File: src/rtl/spi_pkg.sv
// Shared types for the SPI frame engine: FSM states, mode bundle and the four
// standard CPOL/CPHA mode constants.
package spi_pkg;

  typedef enum logic [1:0] {
    IDLE,
    SETUP,
    SHIFT,
    HOLD
  } spi_state_t;

  typedef struct packed {
    logic cpol;
    logic cpha;
    logic lsb_first;
  } spi_mode_t;

  localparam spi_mode_t SPI_MODE0 = '{cpol: 1'b0, cpha: 1'b0, lsb_first: 1'b0};
  localparam spi_mode_t SPI_MODE1 = '{cpol: 1'b0, cpha: 1'b1, lsb_first: 1'b0};
  localparam spi_mode_t SPI_MODE2 = '{cpol: 1'b1, cpha: 1'b0, lsb_first: 1'b0};
  localparam spi_mode_t SPI_MODE3 = '{cpol: 1'b1, cpha: 1'b1, lsb_first: 1'b0};

endpackage

File: src/rtl/spi_clk_div.sv
// Half-period tick generator: counts 0..div and ticks on the last count, so
// one tick every div+1 cycles. Clearing or ticking restarts the count at 0.
module spi_clk_div #(
  parameter int DIVW = 8
) (
  input  logic            clk,
  input  logic            rst,
  input  logic            clr,
  input  logic [DIVW-1:0] div,
  output logic            tick
);

  logic [DIVW-1:0] cnt;

  assign tick = (cnt == div);

  always_ff @(posedge clk or negedge rst) begin
    if (!rst) begin
      cnt <= '0;
    end else if (clr || tick) begin
      cnt <= '0;
    end else begin
      cnt <= cnt + DIVW'(1);
    end
  end

endmodule

File: src/rtl/spi_xfer_engine.sv
// SPI master frame engine: CS/SCLK generation, all CPOL/CPHA modes, runtime
// length, bit order and divider. Define SPI_RX_EN to build the receive path.
module spi_xfer_engine
  import spi_pkg::*;
#(
  parameter int DW   = 16,
  parameter int LW   = $clog2(DW),
  parameter int DIVW = 8
) (
  input  logic            clk,
  input  logic            rst,
  input  logic            start,
  input  logic [DW-1:0]   tx_data,
  input  logic [LW-1:0]   len,
  input  logic            cpol,
  input  logic            cpha,
  input  logic            lsb_first,
  input  logic [DIVW-1:0] clk_div,
  input  logic            miso,
  output logic            busy,
  output logic            done,
  output logic [DW-1:0]   rx_data,
  output logic            sclk,
  output logic            mosi,
  output logic            cs_n
);

  localparam logic [LW-1:0] LEN_MAX = LW'(DW - 1);

  spi_state_t      state, state_nxt;
  spi_mode_t       mode_q;
  logic [DW-1:0]   tx_q;
  logic [LW-1:0]   len_q;
  logic [LW-1:0]   bit_cnt;
  logic [DIVW-1:0] div_q;
  logic            phase;
  logic            sclk_q;
  logic            mosi_q;
  logic            done_q;
  logic            tick;

  logic [LW-1:0]   len_c;
  logic [LW-1:0]   first_idx;
  logic [LW-1:0]   cur_idx;
  logic [LW-1:0]   nxt_idx;
  logic            shift_tick;
  logic            last_bit;

  spi_clk_div #(.DIVW(DIVW)) u_clk_div (
    .clk  (clk),
    .rst  (rst),
    .clr  (state == IDLE),
    .div  (div_q),
    .tick (tick)
  );

  // Widen before comparing so the clamp stays meaningful when DW is not a power of two.
  assign len_c      = ({1'b0, len} > (LW + 1)'(DW - 1)) ? LEN_MAX : len;
  assign first_idx  = lsb_first ? '0 : len_c;
  assign shift_tick = (state == SHIFT) && tick;
  assign last_bit   = (bit_cnt == '0);

  // bit_cnt counts down from len; LSB-first mirrors it around len.
  always_comb begin
    cur_idx = bit_cnt;
    nxt_idx = bit_cnt - LW'(1);
    if (mode_q.lsb_first) begin
      cur_idx = len_q - bit_cnt;
      nxt_idx = len_q - bit_cnt + LW'(1);
    end
  end

  // NOTE: sequential state uses non-blocking assignments so every register
  // samples pre-edge values regardless of process ordering.
  always_ff @(posedge clk or negedge rst) begin
    if (!rst) begin
      state <= IDLE;
    end else begin
      state <= state_nxt;
    end
  end

  // NOTE: every always_comb output gets a default first so no path infers a latch.
  always_comb begin
    state_nxt = state;
    case (state)
      IDLE:    if (start) state_nxt = SETUP;
      SETUP:   if (tick) state_nxt = SHIFT;
      SHIFT:   if (shift_tick && phase && last_bit) state_nxt = HOLD;
      HOLD:    if (tick) state_nxt = IDLE;
      default: state_nxt = IDLE;
    endcase
  end

  always_comb begin
    busy = (state != IDLE);
    cs_n = (state == IDLE);
    mosi = (state == IDLE) ? 1'b1 : mosi_q;
  end

  assign sclk = sclk_q;
  assign done = done_q;

  // phase=0: next SCLK edge is the leading (odd) edge; phase=1: trailing (even).
  always_ff @(posedge clk or negedge rst) begin
    if (!rst) begin
      mode_q  <= SPI_MODE0;
      tx_q    <= '0;
      len_q   <= '0;
      bit_cnt <= '0;
      div_q   <= '0;
      phase   <= 1'b0;
      sclk_q  <= 1'b0;
      mosi_q  <= 1'b1;
      done_q  <= 1'b0;
    end else begin
      done_q <= 1'b0;
      case (state)
        IDLE: begin
          sclk_q <= cpol;
          if (start) begin
            mode_q  <= '{cpol: cpol, cpha: cpha, lsb_first: lsb_first};
            tx_q    <= tx_data;
            len_q   <= len_c;
            bit_cnt <= len_c;
            div_q   <= clk_div;
            phase   <= 1'b0;
            mosi_q  <= cpha ? 1'b1 : tx_data[first_idx];
          end
        end
        SHIFT: begin
          if (tick) begin
            sclk_q <= ~sclk_q;
            phase  <= ~phase;
            if (!phase) begin
              if (mode_q.cpha) mosi_q <= tx_q[cur_idx];
            end else begin
              if (!mode_q.cpha && !last_bit) mosi_q <= tx_q[nxt_idx];
              bit_cnt <= bit_cnt - LW'(1);
            end
          end
        end
        HOLD: begin
          if (tick) done_q <= 1'b1;
        end
        default: ;
      endcase
    end
  end

`ifdef SPI_RX_EN
  logic [DW-1:0] rx_sh;
  logic [DW-1:0] rx_q;

  // Sample on the leading edge for cpha=0 and the trailing edge for cpha=1.
  always_ff @(posedge clk or negedge rst) begin
    if (!rst) begin
      rx_sh <= '0;
      rx_q  <= '0;
    end else begin
      if (state == IDLE && start) begin
        rx_sh <= '0;
      end else if (shift_tick && (phase == mode_q.cpha)) begin
        rx_sh[cur_idx] <= miso;
      end
      if (state == HOLD && tick) rx_q <= rx_sh;
    end
  end

  assign rx_data = rx_q;
`else
  logic unused_miso;
  assign unused_miso = miso;
  assign rx_data     = '0;
`endif

endmodule

File: config.mk
export PLATFORM = ihp-sg13g2
export DESIGN_NAME = spi_xfer_engine
export DESIGN_NICKNAME = d
export VERILOG_FILES = /design/src/rtl/spi_pkg.sv /design/src/rtl/spi_clk_div.sv /design/src/rtl/spi_xfer_engine.sv
export SDC_FILE = /design/constraint.sdc
export NUM_CORES = 1
export LEC_CHECK = 0
export BUFFER_PORTS_ARGS = -buffer_cell sg13g2_buf_2
export CAP_MARGIN = 30
export CORE_ASPECT_RATIO = 1.1
export CORE_UTILIZATION = 38
export CTS_CLUSTER_DIAMETER = 80
export DETAILED_ROUTE_END_ITERATION = 7
export PLACE_DENSITY_LB_ADDON = 0.12
export SETUP_SLACK_MARGIN = 0.1
export SYNTH_ARGS = -nofsm -noshare
export SYNTH_HDL_FRONTEND = slang
export SYNTH_SLANG_ARGS = --single-unit
File: constraint.sdc
create_clock -name clk -period 1.55 [get_ports clk]
set_input_delay 0.2325 -clock clk [delete_from_list [all_inputs] [get_ports clk]]
set_output_delay 0.2325 -clock clk [all_outputs]
set_load 0.005 [all_outputs]
# Word level (Yosys, flattened, before mapping)
# Index checks and enable logic that the tools add are counted.
word_totals:
  register_bits: 48
  in_bits: 35
  out_inout_bits: 21
  wordCells: 84
classes:
  n_addsub: 4
  n_lt_le_gt_ge: 3
  n_eq_ne: 12
  mux: 34
  n_bitwise: 2
  n_reduce_logical: 17
ops:
  columns: ["op", "n"]
  rows:
  - ["4-bit 2-to-1 mux", 6]
  - ["4-bit by 5-bit less-than comparator with 1-bit output, second input constant", 3]
  - ["1-bit 2-to-1 mux", 15]
  - ["1-bit binary-select mux with 4-bit select", 3]
  - ["2-bit != test, second input constant", 5]
  - ["8-bit by 1-bit adder with 8-bit output, second input constant", 1]
  - ["8-bit equality test", 1]
  - ["2-bit 2-to-1 mux", 4]
  - ["8-bit 2-to-1 mux", 1]
  - ["2-bit case mux with 4 select lines", 1]
  - ["4-bit case mux with 2 select lines", 1]
  - ["4-bit AND reduction", 2]
  - ["1-bit case mux with 2 select lines", 3]
  - ["5-bit AND reduction", 1]
  - ["4-bit by 1-bit adder with 4-bit output, second input constant", 1]
  - ["2-bit equality test, second input constant", 2]
  - ["1-bit logical AND", 4]
  - ["4-bit logical NOT", 1]
  - ["2-bit AND reduction", 2]
  - ["2-bit nonzero test", 2]
  - ["4-bit by 1-bit subtractor with 4-bit output, second input constant", 1]
  - ["4-bit subtractor", 1]
  - ["3-bit by 2-bit != test with 1-bit output, second input constant", 1]
  - ["3-bit != test, second input constant", 1]
  - ["other kinds (7)", 9]

# Depth between registers and ports, before layout
# Gate-level depths: netlist of run 1.
logic_depth:
  ltp_word: 9
  ltp_mapped: 10
  mapped_depth_nobuf: 9

# Modules after synthesis
# Synthesis of run 1 repeated with hierarchy kept, for this count alone.
unflattened:
  hier_cells: 305
  hier_area_um2: 5454.0
modules_own_cells:
  columns: ["mod", "n_inst", "cells_each", "area_per_inst_um2", "seq_area_each_um2"]
  rows:
  - ["spi_xfer_engine", 1, 262, 4673.8, 1959.6]
  - ["spi_clk_div", 1, 43, 780.2, 391.9]

# Worst setup path before layout of run 1
# Ideal clock, no wire load.
synth_timing:
  path_kind: "register to register"
  startpoint: "register bit_cnt[0]"
  endpoint: "register mosi_q"
  setup_time_ps: 127
  t_arrival_ps: 1363
  required_time_ps: 1423
  slack_ps: 60
  path_stages_with_launch: 8
  path_buffers: 2
  synth_period_minus_slack_ps: 1490
  path_cell_list: "dfrbpq_1 > buf_2 > xor2_1 > buf_1 > mux4_1 > mux4_1 > mux2_1 > o21ai_1"
synth_via:
  elab_chain_len: 9
  elab_cells_between_ends: 19
  classes_between: "3 x add/sub; 1 x eq/ne; 11 x mux; 4 x reduce/logical"
synth_lines:
  columns: ["item", "line", "source"]
  rows:
  - ["start: declaration", "spi_xfer_engine.sv:34", "logic [LW-1:0] bit_cnt;"]
  - ["start signal: assignment", "spi_xfer_engine.sv:125", "bit_cnt <= len_c;"]
  - ["start signal: assignment", "spi_xfer_engine.sv:139", "bit_cnt <= bit_cnt - LW'(1);"]
  - ["4-bit subtractor", "spi_xfer_engine.sv:68, spi_xfer_engine.sv:69", null]
  - ["4-bit by 1-bit adder with 4-bit output", "spi_xfer_engine.sv:69", "nxt_idx = len_q - bit_cnt + LW'(1);"]
  - ["4-bit 2-to-1 mux", "spi_xfer_engine.sv:67", "if (mode_q.lsb_first) begin"]
  - ["1-bit binary-select mux with 4-bit select", "spi_xfer_engine.sv:138", "if (!mode_q.cpha && !last_bit) mosi_q <= tx_q[nxt_idx];"]
  - ["1-bit 2-to-1 mux (implied by the code)", "spi_xfer_engine.sv:138", null]
  - ["1-bit 2-to-1 mux", "spi_xfer_engine.sv:138", null]
  - ["1-bit 2-to-1 mux", "spi_xfer_engine.sv:135", "if (!phase) begin"]
  - ["1-bit 2-to-1 mux", "spi_xfer_engine.sv:132", "if (tick) begin"]
  - ["1-bit case mux with 2 select lines", "spi_xfer_engine.sv:118", "case (state)"]
  - ["end signal: assignment", "spi_xfer_engine.sv:128", "mosi_q <= cpha ? 1'b1 : tx_data[first_idx];"]
  - ["end signal: assignment", "spi_xfer_engine.sv:136", "if (mode_q.cpha) mosi_q <= tx_q[cur_idx];"]
  - ["end signal: assignment", "spi_xfer_engine.sv:138", null]
  - ["end: declaration", "spi_xfer_engine.sv:38", "logic mosi_q;"]
# Several ways; a longest one is shown, not always the timed one. The select of a mux whose other input is x is not followed.
# A chain may end at the register's enable or synchronous reset.

# Worst setup path in the final report of run 1
# Same ends and word-level chain as after synthesis.

==> impl_metrics.py, run 1 <==
metrics = {
    "status": {
        "result_of_the_run": "finished with violations",
        "failing_checks": "negative setup slack",
    },
    "timing": {
        "worst_slew_margin_rel_pct": 89.5,
        "post-route-worst-setup-slack_ps": -9.90,
        "max_freq_mhz": 641,
        "finalHoldViolCount": 0,
        "report.final.setup_viol": 1,
        "unrepaired_setup_endpoints_after_global_routing": "yes",
        "post-route-period-util_pct": 101,
        "report.final.slew_viol_count": 0,
        "setup-tns-final_ps": -9.90,
        "drv_fanout": 0,
        "final.min_clock_period_ps": 1560,
        "clock_skew_after_layout_ps": 7.86,
        "max_slew.worst_pin.slew_ps": 263,
    },
    "layout": {
        "design.final.nets": 421,
        "area.growth.synth_to_final_pct": 16.3,
        "fillCellCount": 834,
        "insertedDiodeCount": 0,
        "seqCellArea_um2": 2360,
        "final_core_util_pct": 45.5,
        "post_route_cells_drive_above_1_share_pct": 17.1,
        "multi_input_comb_area_um2": 2640,
    },
    "yosys": {
        "ys_ff_latch": 48,
        "post_synth.cell_area_avg_um2": 17.8,
        "yosysWarnings": 1,
        "netlist-cell-type-count": 27,
        "syn-instance-count": 297,
        "synth_seq_area_share_pct": 44.4,
        "synth_area_um2": 5290,
    },
    "clock_tree": {
        "clock-sinks": 48,
        "cts_tree": "done",
        "cts_root_buf": "sg13g2_buf_4",
        "cts_made_buffers": 9,
        "clk_pin_slew_ps": 50,
        "h-tree-depth": 3,
        "clkLatencyLatePin_ps": 240,
        "clock_tree.buffer_depth": 2,
    },
    "routing": {
        "route.detailed.wl_per_inst_um": 24.8,
        "wl_um": 9700,
        "route.detailed.vias_per_inst": 5.79,
        "drt_first_pass_iters": 4,
        "drt_iter0_drc": 111,
        "drc_errors": 0,
        "num_vias": 2264,
        "ant_nets": 0,
        "highest_layer": "Metal4",
        "wl_metal2_um": 5180,
        "dr_wl_metal4_um": 178,
        "wl_metal3_um": 4350,
    },
    "pwr": {
        "power.ir.vdd_worst_mv": 6.57,
        "powerDensity_nw_per_um2": 940,
        "power.leakage_nw": 486,
        "total_power_mw": 5.78,
    },
    "worst_setup_path": {
        "critical_path.reg2reg.startpoint": "bit_cnt[0]$_DFFE_PN0P_",
        "reg2reg_setup_slack_ps": -10,
        "dominant_cell_type_by_count_on_the_critical_path": "sg13g2_o21ai_1",
        "worstPathArrival_ps": 1670,
        "timing.critical_path.required_ps": 1660,
        "critPathKind": "flop to flop",
        "worst_r2r_path_depth": 10,
        "worst_path_largest_cell_delay_ps": 230,
        "worstSetupPathDepth": 10,
        "crit_path_slowest_cell": "sg13g2_dfrbpq_2",
        "crit_fanout": 7,
        "critical_path.reg2reg.endpoint": "mosi_q$_DFFE_PN1P_",
        "cp_cell_sequence": "nor2b_2 -> o21ai_1 -> a22oi_1 -> xor2_1 -> buf_2 -> a21o_1 -> nand3_1 -> mux4_1 -> mux2_1 -> o21ai_1",
        "critPathBufInv": 1,
        "cp-end-kind": "flop",
        "timing.critical_path.max_delay_family": "compound AO/OA/AOI/OAI gates",
        "timing.critical_path.from_type": "flop",
    },
    "worst_hold_path": {
        "holdPathEnd": "div_q[2]$_DFFE_PN0P_",
        "min_delay_path_depth": 2,
        "hold_start": "clk_div[2]",
        "timing.hold.worst.class": "input port to flop",
    },
    "floorplanning": {
        "fp.dieW_um": 148,
        "top_level_ports": 56,
        "floorplan.die.height_um": 159,
        "taps_inserted": 0,
        "core-area_um2": 13500,
        "floorplan.initialDensity_pct": 39.1,
        "floorplan.rows": 32,
        "floorplan.die_area_um2": 23400,
    },
    "global_route": {
        "maximum_number_of_pins_on_one_net_before_global_route_repair": 9,
        "track_usage_pct": 5.88,
        "grt_first_pass_wirelength_um": 15600,
        "grt_remaining_overflow": 0,
        "antenna_found_initial": 0,
        "grt_pass1_vias": 2471,
    },
    "job": {
        "drv.max_cap_violation_count": 0,
    },
    "placed_design": {
        "port_buffers": 38,
        "globalplace.congestion": 0.509,
        "dpl.hpwl_um": 7710,
    },
}
==> state kept, by name (all words and copies together), names as in the netlist <==
name,flops
tx_q,16
div_q,8
u_clk_div.cnt,8
bit_cnt,4
len_q,4
mode_q,2
state,2
done,1
mosi_q,1
phase,1
sclk,1
==> repair_timing <==
item | CTS | global route
gates cloned | 0 | 0
pin swaps | 0 | 2
resized for setup | 3 | 3
setup buffers | 0 | 4
endpoints found under the setup margin | 1 | 5
hold buffers | 0 | 0
==> per-layer routing <==
layer | vias to the layer above | global-route usage (%)
Metal1 | 1237 | -
Metal2 | 1008 | 14.9
Metal3 | 19 | 9.18
Metal4 | 0 | 0
Metal5 | - | 0
==> cell usage after synthesis <==
library cell | n | area [um^2]
sg13g2_tielo | 1 | 7.26
sg13g2_inv_1 | 15 | 81.6
sg13g2_buf_8 | 1 | 23.6
sg13g2_dfrbpq_1 | 48 | 2350
sg13g2_nor2b_1 | 6 | 54.4
sg13g2_and4_1 | 1 | 14.5
sg13g2_o21ai_1 | 27 | 245
sg13g2_a21oi_1 | 12 | 109
sg13g2_nand2_1 | 21 | 152
sg13g2_buf_2 | 3 | 27.2
sg13g2_nor3_1 | 8 | 72.6
sg13g2_mux2_1 | 32 | 581
sg13g2_xor2_1 | 6 | 87.1
sg13g2_buf_1 | 25 | 181
sg13g2_nand4_1 | 3 | 32.7
sg13g2_nand2b_1 | 7 | 63.5
sg13g2_a22oi_1 | 8 | 86.8
sg13g2_a21o_1 | 1 | 12.7
sg13g2_xnor2_1 | 19 | 276
sg13g2_mux4_1 | 13 | 495
sg13g2_nor2_1 | 25 | 181
sg13g2_a221oi_1 | 1 | 14.5
sg13g2_nand3b_1 | 3 | 38.1
sg13g2_nand3_1 | 6 | 54.4
sg13g2_nor4_1 | 1 | 10.9
sg13g2_and3_1 | 1 | 12.7
sg13g2_and2_1 | 3 | 27.2
==> cells by family (layout without fill, tap and decap cells) <==
kind of cell | after synthesis | in the layout | synth area share [%]
and+or+nand+nor | 85 | 85 | 13.5
xor gates and xnor gates | 25 | 25 | 6.85
buffers and inverters | 44 | 123 | 5.93
DFF | 48 | 48 | 44.4
AOI/OAI and AO/OA | 49 | 49 | 8.84
muxes | 45 | 45 | 20.3
other | 1 | 16 | 0.137
==> cell type report <==
class                      instances  share of cell area [%]
timing repair buffer              92                    12.6
multi-input combinational        204                    42.9
sequential                        48                    38.3
tie                               16                    1.89
clock buffer                      16                    2.95
inverter                          15                    1.36
==> worst reg2reg max path: cells and delay by family, from the launching register on <==
kind / cells / stage delay [ps]
xor gates and xnor gates: 1 / 150
muxes: 2 / 330
AOI/OAI and AO/OA: 4 / 360
DFF: 1 / 230
and+or+nand+nor: 2 / 270
buffers and inverters: 1 / 100
==> worst max-delay path by stage <==
stage          slack, ps                    from                  to
2_1_floorplan         90  bit_cnt[2]$_DFFE_PN0P_  mosi_q$_DFFE_PN1P_
3_3_place_gp         -30    len_q[1]$_DFFE_PN0P_  mosi_q$_DFFE_PN1P_
3_5_place_dp         -60  bit_cnt[0]$_DFFE_PN0P_  mosi_q$_DFFE_PN1P_
4_1_cts              -40  bit_cnt[0]$_DFFE_PN0P_  mosi_q$_DFFE_PN1P_
5_1_grt             -150  bit_cnt[0]$_DFFE_PN0P_  mosi_q$_DFFE_PN1P_
6_report             -10  bit_cnt[0]$_DFFE_PN0P_  mosi_q$_DFFE_PN1P_
==> stage by stage <==
stage                     cells  hold slack [ps]  area, um^2  setup WS [ps]
after floorplan             312              272        5430           94.5
after global placement      371              289        5920          -26.7
after detailed placement    371              298        5920          -59.2
after CTS                   387              175        6110          -40.0
after global routing        391              153        6160           -149
final                       391              185        6160          -9.90
==> cell usage in the layout (no fill, tap or decap), drive strengths merged, types with 7 or more instances in the layout <==
| cell | instances |
|---|---|
| dfrbpq | 48 |
| mux2 | 32 |
| nand2b | 7 |
| nand2 | 21 |
| tielo | 16 |
| nor3 | 8 |
| inv | 15 |
| xnor2 | 19 |
| buf | 108 |
| mux4 | 13 |
| a21oi | 12 |
| nor2 | 25 |
| a22oi | 8 |
| o21ai | 27 |
==> power by group <==
part	internal [mW]	switching, mW
logic	1.45	0.985
clock network	0.264	0.289
registers	2.45	0.348
Note: power is estimated with default switching activity, not from simulation.
==> run 2, diff against run 1 <==
--- a/config.mk
+++ b/config.mk
@@ -13,6 +13,7 @@
 export DETAILED_ROUTE_END_ITERATION = 7
 export PLACE_DENSITY_LB_ADDON = 0.12
 export SETUP_SLACK_MARGIN = 0.1
+export SKIP_CTS_REPAIR_TIMING = 1
 export SYNTH_ARGS = -nofsm -noshare
 export SYNTH_HDL_FRONTEND = slang
 export SYNTH_SLANG_ARGS = --single-unit
==> impl_metrics.py, run 2 (same netlist as run 1, synthesis figures left out) <==
metrics = {
    "status": {
        "result_of_the_run": "finished with violations",
        "failing_checks": "negative setup slack",
    },
    "timing": {
        "max_freq_mhz": 635,
        "post-route-period-util_pct": 102,
        "setup-tns-final_ps": -24.4,
        "clock_skew_after_layout_ps": 7.86,
        "report.final.slew_viol_count": 0,
        "worst_slew_margin_rel_pct": 89.5,
        "drv_fanout": 0,
        "post-route-worst-setup-slack_ps": -24.4,
        "max_slew.worst_pin.slew_ps": 263,
        "report.final.setup_viol": 1,
        "unrepaired_setup_endpoints_after_global_routing": "yes",
        "finalHoldViolCount": 0,
        "final.min_clock_period_ps": 1570,
    },
    "floorplanning": {
        "floorplan.die.height_um": 159,
        "top_level_ports": 56,
        "core-area_um2": 13500,
        "fp.dieW_um": 148,
        "floorplan.initialDensity_pct": 39.1,
        "floorplan.die_area_um2": 23400,
        "floorplan.rows": 32,
        "taps_inserted": 0,
    },
    "global_route": {
        "grt_first_pass_wirelength_um": 15600,
        "track_usage_pct": 5.88,
        "antenna_found_initial": 0,
        "grt_remaining_overflow": 0,
        "grt_pass1_vias": 2471,
        "maximum_number_of_pins_on_one_net_before_global_route_repair": 9,
    },
    "routing": {
        "wl_metal3_um": 4350,
        "num_vias": 2264,
        "highest_layer": "Metal4",
        "drc_errors": 0,
        "route.detailed.vias_per_inst": 5.79,
        "dr_wl_metal4_um": 175,
        "drt_first_pass_iters": 4,
        "wl_um": 9700,
        "wl_metal2_um": 5170,
        "ant_nets": 0,
        "drt_iter0_drc": 105,
        "route.detailed.wl_per_inst_um": 24.8,
    },
    "layout": {
        "largestRegisters": "tx_q (16), div_q (8), u_clk_div.cnt (8)",
        "post_route_cells_drive_above_1_share_pct": 16.9,
        "most-common-layout-cells": "sg13g2_buf_1, sg13g2_buf_2, sg13g2_dfrbpq_1",
        "design.final.nets": 421,
        "multi_input_comb_area_um2": 2640,
        "fillCellCount": 834,
        "mostFrequentLayoutCell": "sg13g2_buf_1",
        "insertedDiodeCount": 0,
        "seqCellArea_um2": 2360,
        "area.growth.synth_to_final_pct": 16.2,
        "largest_register_ffs": 16,
        "top_register": "tx_q",
        "final_core_util_pct": 45.5,
    },
    "clock_tree": {
        "h-tree-depth": 3,
        "clock_tree.buffer_depth": 2,
        "cts_tree": "done",
        "clock-sinks": 48,
        "cts_root_buf": "sg13g2_buf_4",
        "clk_pin_slew_ps": 50,
        "clkLatencyLatePin_ps": 240,
        "cts_made_buffers": 9,
    },
    "worst_setup_path": {
        "critical_path.reg2reg.endpoint": "mosi_q$_DFFE_PN1P_",
        "cp_cell_sequence": "xnor2_1 -> and2_1 -> a221oi_1 -> buf_2 -> nand3_1 -> a21o_1 -> nand3_1 -> mux4_1 -> mux2_1 -> o21ai_1",
        "dominant_cell_type_by_count_on_the_critical_path": "sg13g2_nand3_1",
        "worstPathArrival_ps": 1680,
        "reg2reg_setup_slack_ps": -20,
        "worstSetupPathDepth": 10,
        "timing.critical_path.max_delay_family": "multiplexers",
        "crit_fanout": 4,
        "timing.critical_path.from_type": "flop",
        "crit_path_slowest_cell": "sg13g2_mux4_1",
        "critPathBufInv": 1,
        "critPathKind": "flop to flop",
        "timing.critical_path.required_ps": 1660,
        "cp-end-kind": "flop",
        "worst_r2r_path_depth": 10,
        "critical_path.reg2reg.startpoint": "len_q[2]$_DFFE_PN0P_",
        "worst_path_largest_cell_delay_ps": 240,
    },
    "pwr": {
        "power.ir.vdd_worst_mv": 6.57,
        "powerDensity_nw_per_um2": 939,
        "total_power_mw": 5.78,
        "power.leakage_nw": 486,
    },
    "placed_design": {
        "dpl.hpwl_um": 7710,
        "globalplace.congestion": 0.509,
        "place_ws_ps": -59.2,
        "port_buffers": 38,
    },
    "worst_hold_path": {
        "timing.hold.worst.class": "input port to flop",
        "min_delay_path_depth": 2,
        "holdPathEnd": "div_q[2]$_DFFE_PN0P_",
        "hold_start": "clk_div[2]",
    },
    "job": {
        "drv.max_cap_violation_count": 0,
    },
}
run 2: cell count changes in the layout (fill, tap and decap cells not counted):
cell | before | now
sg13g2_dfrbpq_1 | 44 | 45
sg13g2_dfrbpq_2 | 4 | 3
run 2: final cells by class:
| class | count | area share (%) |
|---|---|---|
| Multi-Input combinational cell | 204 | 42.9 |
| Clock buffer | 16 | 2.95 |
| Tie cell | 16 | 1.89 |
| Timing Repair Buffer | 92 | 12.6 |
| Sequential cell | 48 | 38.3 |
| Inverter | 15 | 1.36 |
run 2: how the worst max path moves through the flow:
| stage | from | to |
|---|---|---|
| 2_1_floorplan | bit_cnt[2]$_DFFE_PN0P_ | mosi_q$_DFFE_PN1P_ |
| 3_3_place_gp | len_q[1]$_DFFE_PN0P_ | mosi_q$_DFFE_PN1P_ |
| 3_5_place_dp | bit_cnt[0]$_DFFE_PN0P_ | mosi_q$_DFFE_PN1P_ |
| 4_1_cts | bit_cnt[0]$_DFFE_PN0P_ | mosi_q$_DFFE_PN1P_ |
| 5_1_grt | len_q[2]$_DFFE_PN0P_ | mosi_q$_DFFE_PN1P_ |
| 6_report | len_q[2]$_DFFE_PN0P_ | mosi_q$_DFFE_PN1P_ |
run 2: metal layers:
| metal | GRT usage [%] | vias to the layer above |
|---|---|---|
| Metal1 | - | 1237 |
| Metal3 | 9.18 | 19 |
| Metal5 | 0 | - |
| Metal2 | 14.9 | 1008 |
| Metal4 | 0 | 0 |
run 2: report_power, final:
| part | total (mW) | switching, mW | internal [mW] |
|---|---|---|---|
| sequential | 2.80 | 0.348 | 2.45 |
| clock | 0.554 | 0.289 | 0.264 |
| combinational | 2.43 | 0.985 | 1.45 |
run 2: through the flow:
step / cells / hold WS (ps) / area (um^2)
final: 391 / 185 / 6150
after global routing: 391 / 153 / 6150
after CTS: 387 / 175 / 6110
after detailed placement: 371 / 298 / 5920
after global placement: 371 / 289 / 5920
after floorplan: 312 / 272 / 5430
==> run 3, diff against run 2 <==
--- a/config.mk
+++ b/config.mk
@@ -17,3 +17,4 @@
 export SYNTH_ARGS = -nofsm -noshare
 export SYNTH_HDL_FRONTEND = slang
 export SYNTH_SLANG_ARGS = --single-unit
+export TNS_END_PERCENT = 10
==> constraint.sdc (replaced) <==
create_clock -name clk -period 1.55 [get_ports clk]
set_input_delay 0.2325 -clock clk [delete_from_list [all_inputs] [get_ports clk]]
set_output_delay 0.2325 -clock clk [all_outputs]
set_load 0.05 [all_outputs]
==> impl_metrics.py, run 3 (same netlist as run 1, synthesis figures left out) <==
metrics = {
    "layout": {
        "postLayoutCellArea_um2": 6090,
        "mostFrequentLayoutCell": "sg13g2_buf_2",
        "post_route_cells_drive_above_1_share_pct": 17.8,
        "multi_input_comb_area_um2": 2640,
        "insertedDiodeCount": 0,
        "fillCellCount": 816,
        "top_register": "tx_q",
        "largestRegisters": "tx_q (16), div_q (8), u_clk_div.cnt (8)",
        "most-common-layout-cells": "sg13g2_buf_2, sg13g2_dfrbpq_1, sg13g2_buf_1",
        "seqCellArea_um2": 2360,
        "largest_register_ffs": 16,
        "final_core_util_pct": 45.0,
        "design.final.nets": 419,
        "area.growth.synth_to_final_pct": 15.1,
    },
    "timing": {
        "final.min_clock_period_ps": 1560,
        "finalHoldViolCount": 0,
        "drv_fanout": 0,
        "report.final.slew_viol_count": 0,
        "post-route-worst-setup-slack_ps": -7.53,
        "hold_slack_ps": 191,
        "worst_slew_margin_rel_pct": 87.3,
        "report.final.setup_viol": 1,
        "max_slew.worst_pin.slew_ps": 319,
        "post-route-period-util_pct": 100,
        "clock_skew_after_layout_ps": 11.0,
        "unrepaired_setup_endpoints_after_global_routing": "yes",
        "max_freq_mhz": 642,
    },
    "worst_setup_path": {
        "crit_fanout": 4,
        "worstPathArrival_ps": 1670,
        "timing.critical_path.from_type": "flop",
        "timing.critical_path.required_ps": 1660,
        "cp-end-kind": "flop",
        "critPathKind": "flop to flop",
    },
    "routing": {
        "drt_iter0_drc": 136,
        "wl_metal2_um": 5220,
        "route.detailed.vias_per_inst": 5.98,
        "wl_um": 9710,
        "num_vias": 2284,
        "drc_errors": 0,
        "wl_metal3_um": 4340,
        "dr_wl_metal4_um": 153,
        "drt_first_pass_iters": 4,
        "ant_nets": 0,
        "route.detailed.wl_per_inst_um": 25.4,
    },
    "clock_tree": {
        "h-tree-depth": 3,
        "clock_tree.buffer_depth": 2,
        "clkLatencyLatePin_ps": 240,
        "cts_made_buffers": 9,
        "cts_root_buf": "sg13g2_buf_4",
        "clock-sinks": 48,
        "cts_tree": "done",
        "clk_pin_slew_ps": 50,
    },
    "worst_hold_path": {
        "timing.hold.worst.class": "input port to flop",
    },
    "placed_design": {
        "port_buffers": 38,
        "dpl-instance-area_um2": 5910,
        "dpl.hpwl_um": 7850,
        "globalplace.congestion": 0.513,
        "place_ws_ps": -35.2,
    },
    "global_route": {
        "grt_first_pass_wirelength_um": 15600,
        "track_usage_pct": 5.86,
        "maximum_number_of_pins_on_one_net_before_global_route_repair": 9,
        "antenna_found_initial": 0,
        "grt_remaining_overflow": 0,
        "grt_pass1_vias": 2456,
    },
    "floorplanning": {
        "floorplan.rows": 32,
        "taps_inserted": 0,
        "core-area_um2": 13500,
        "top_level_ports": 56,
        "floorplan.die_area_um2": 23400,
        "fp.dieW_um": 148,
        "floorplan.initialDensity_pct": 39.1,
        "floorplan.die.height_um": 159,
    },
    "pwr": {
        "power.leakage_nw": 495,
        "total_power_mw": 5.85,
        "powerDensity_nw_per_um2": 960,
        "power.ir.vdd_worst_mv": 9.50,
    },
    "status": {
        "failing_checks": "negative setup slack",
        "result_of_the_run": "finished with violations",
    },
    "job": {
        "drv.max_cap_violation_count": 0,
    },
}
run 3: cell types whose count changed in the layout (fill, tap and decap cells not counted), sizes merged:
cell / delta
buf: -9
run 3: through the flow:
stage	setup TNS [ps]	std cells
detailed placement	-35.2	371
finish	-7.53	382
floorplan	0	312
global route	-97.5	382
global placement	-11.4	371
CTS	-52.0	380
run 3: final timing paths:
check	startpoint	endpoint	slack, ps	depth (start not counted)
worst max-delay path	len_q[2]$_DFFE_PN0P_	mosi_q$_DFFE_PN1P_	-8	10
worst min-delay path	clk_div[4]	div_q[4]$_DFFE_PN0P_	190	2
worst max register to register	len_q[2]$_DFFE_PN0P_	mosi_q$_DFFE_PN1P_	-8	10
worst min register to register	sclk$_DFFE_PN0P_	sclk$_DFFE_PN0P_	300	2
max in group asynchronous	rst	state[0]$_DFFE_PN0P_	880	3
min in group asynchronous	rst	tx_q[13]$_DFFE_PN0P_	240	1
run 3: report_power, final:
group          internal [mW]  total, mW  switching, mW
combinational           1.45       2.57           1.12
clock                  0.214      0.482          0.268
sequential              2.45       2.80          0.344
run 3: critical path, stage by stage, from the launching register on:
cell             delay, ps
sg13g2_dfrbpq_2        210
sg13g2_xnor2_1         130
sg13g2_and2_1          100
sg13g2_a221oi_1        150
sg13g2_buf_2           120
sg13g2_nand3_1          80
sg13g2_a21o_1          130
sg13g2_nand3_1          70
sg13g2_mux4_1          230
sg13g2_mux2_1          130
sg13g2_o21ai_1          90
run 3: layer usage:
metal	up-vias	global-route usage, %	share of wire, %
Metal3	28	9.29	45
Metal4	0	0	1.6
Metal5	-	0	0
Metal2	1026	14.7	54
Metal1	1230	-	-
run 3: area by class of cell:
type,count,area share (%)
multi-input cells,204,43.3
flip-flops and latches,48,38.7
repair buffers,90,12.5
clock buffers,9,2.14
tie cells,16,1.91
inverters,15,1.34
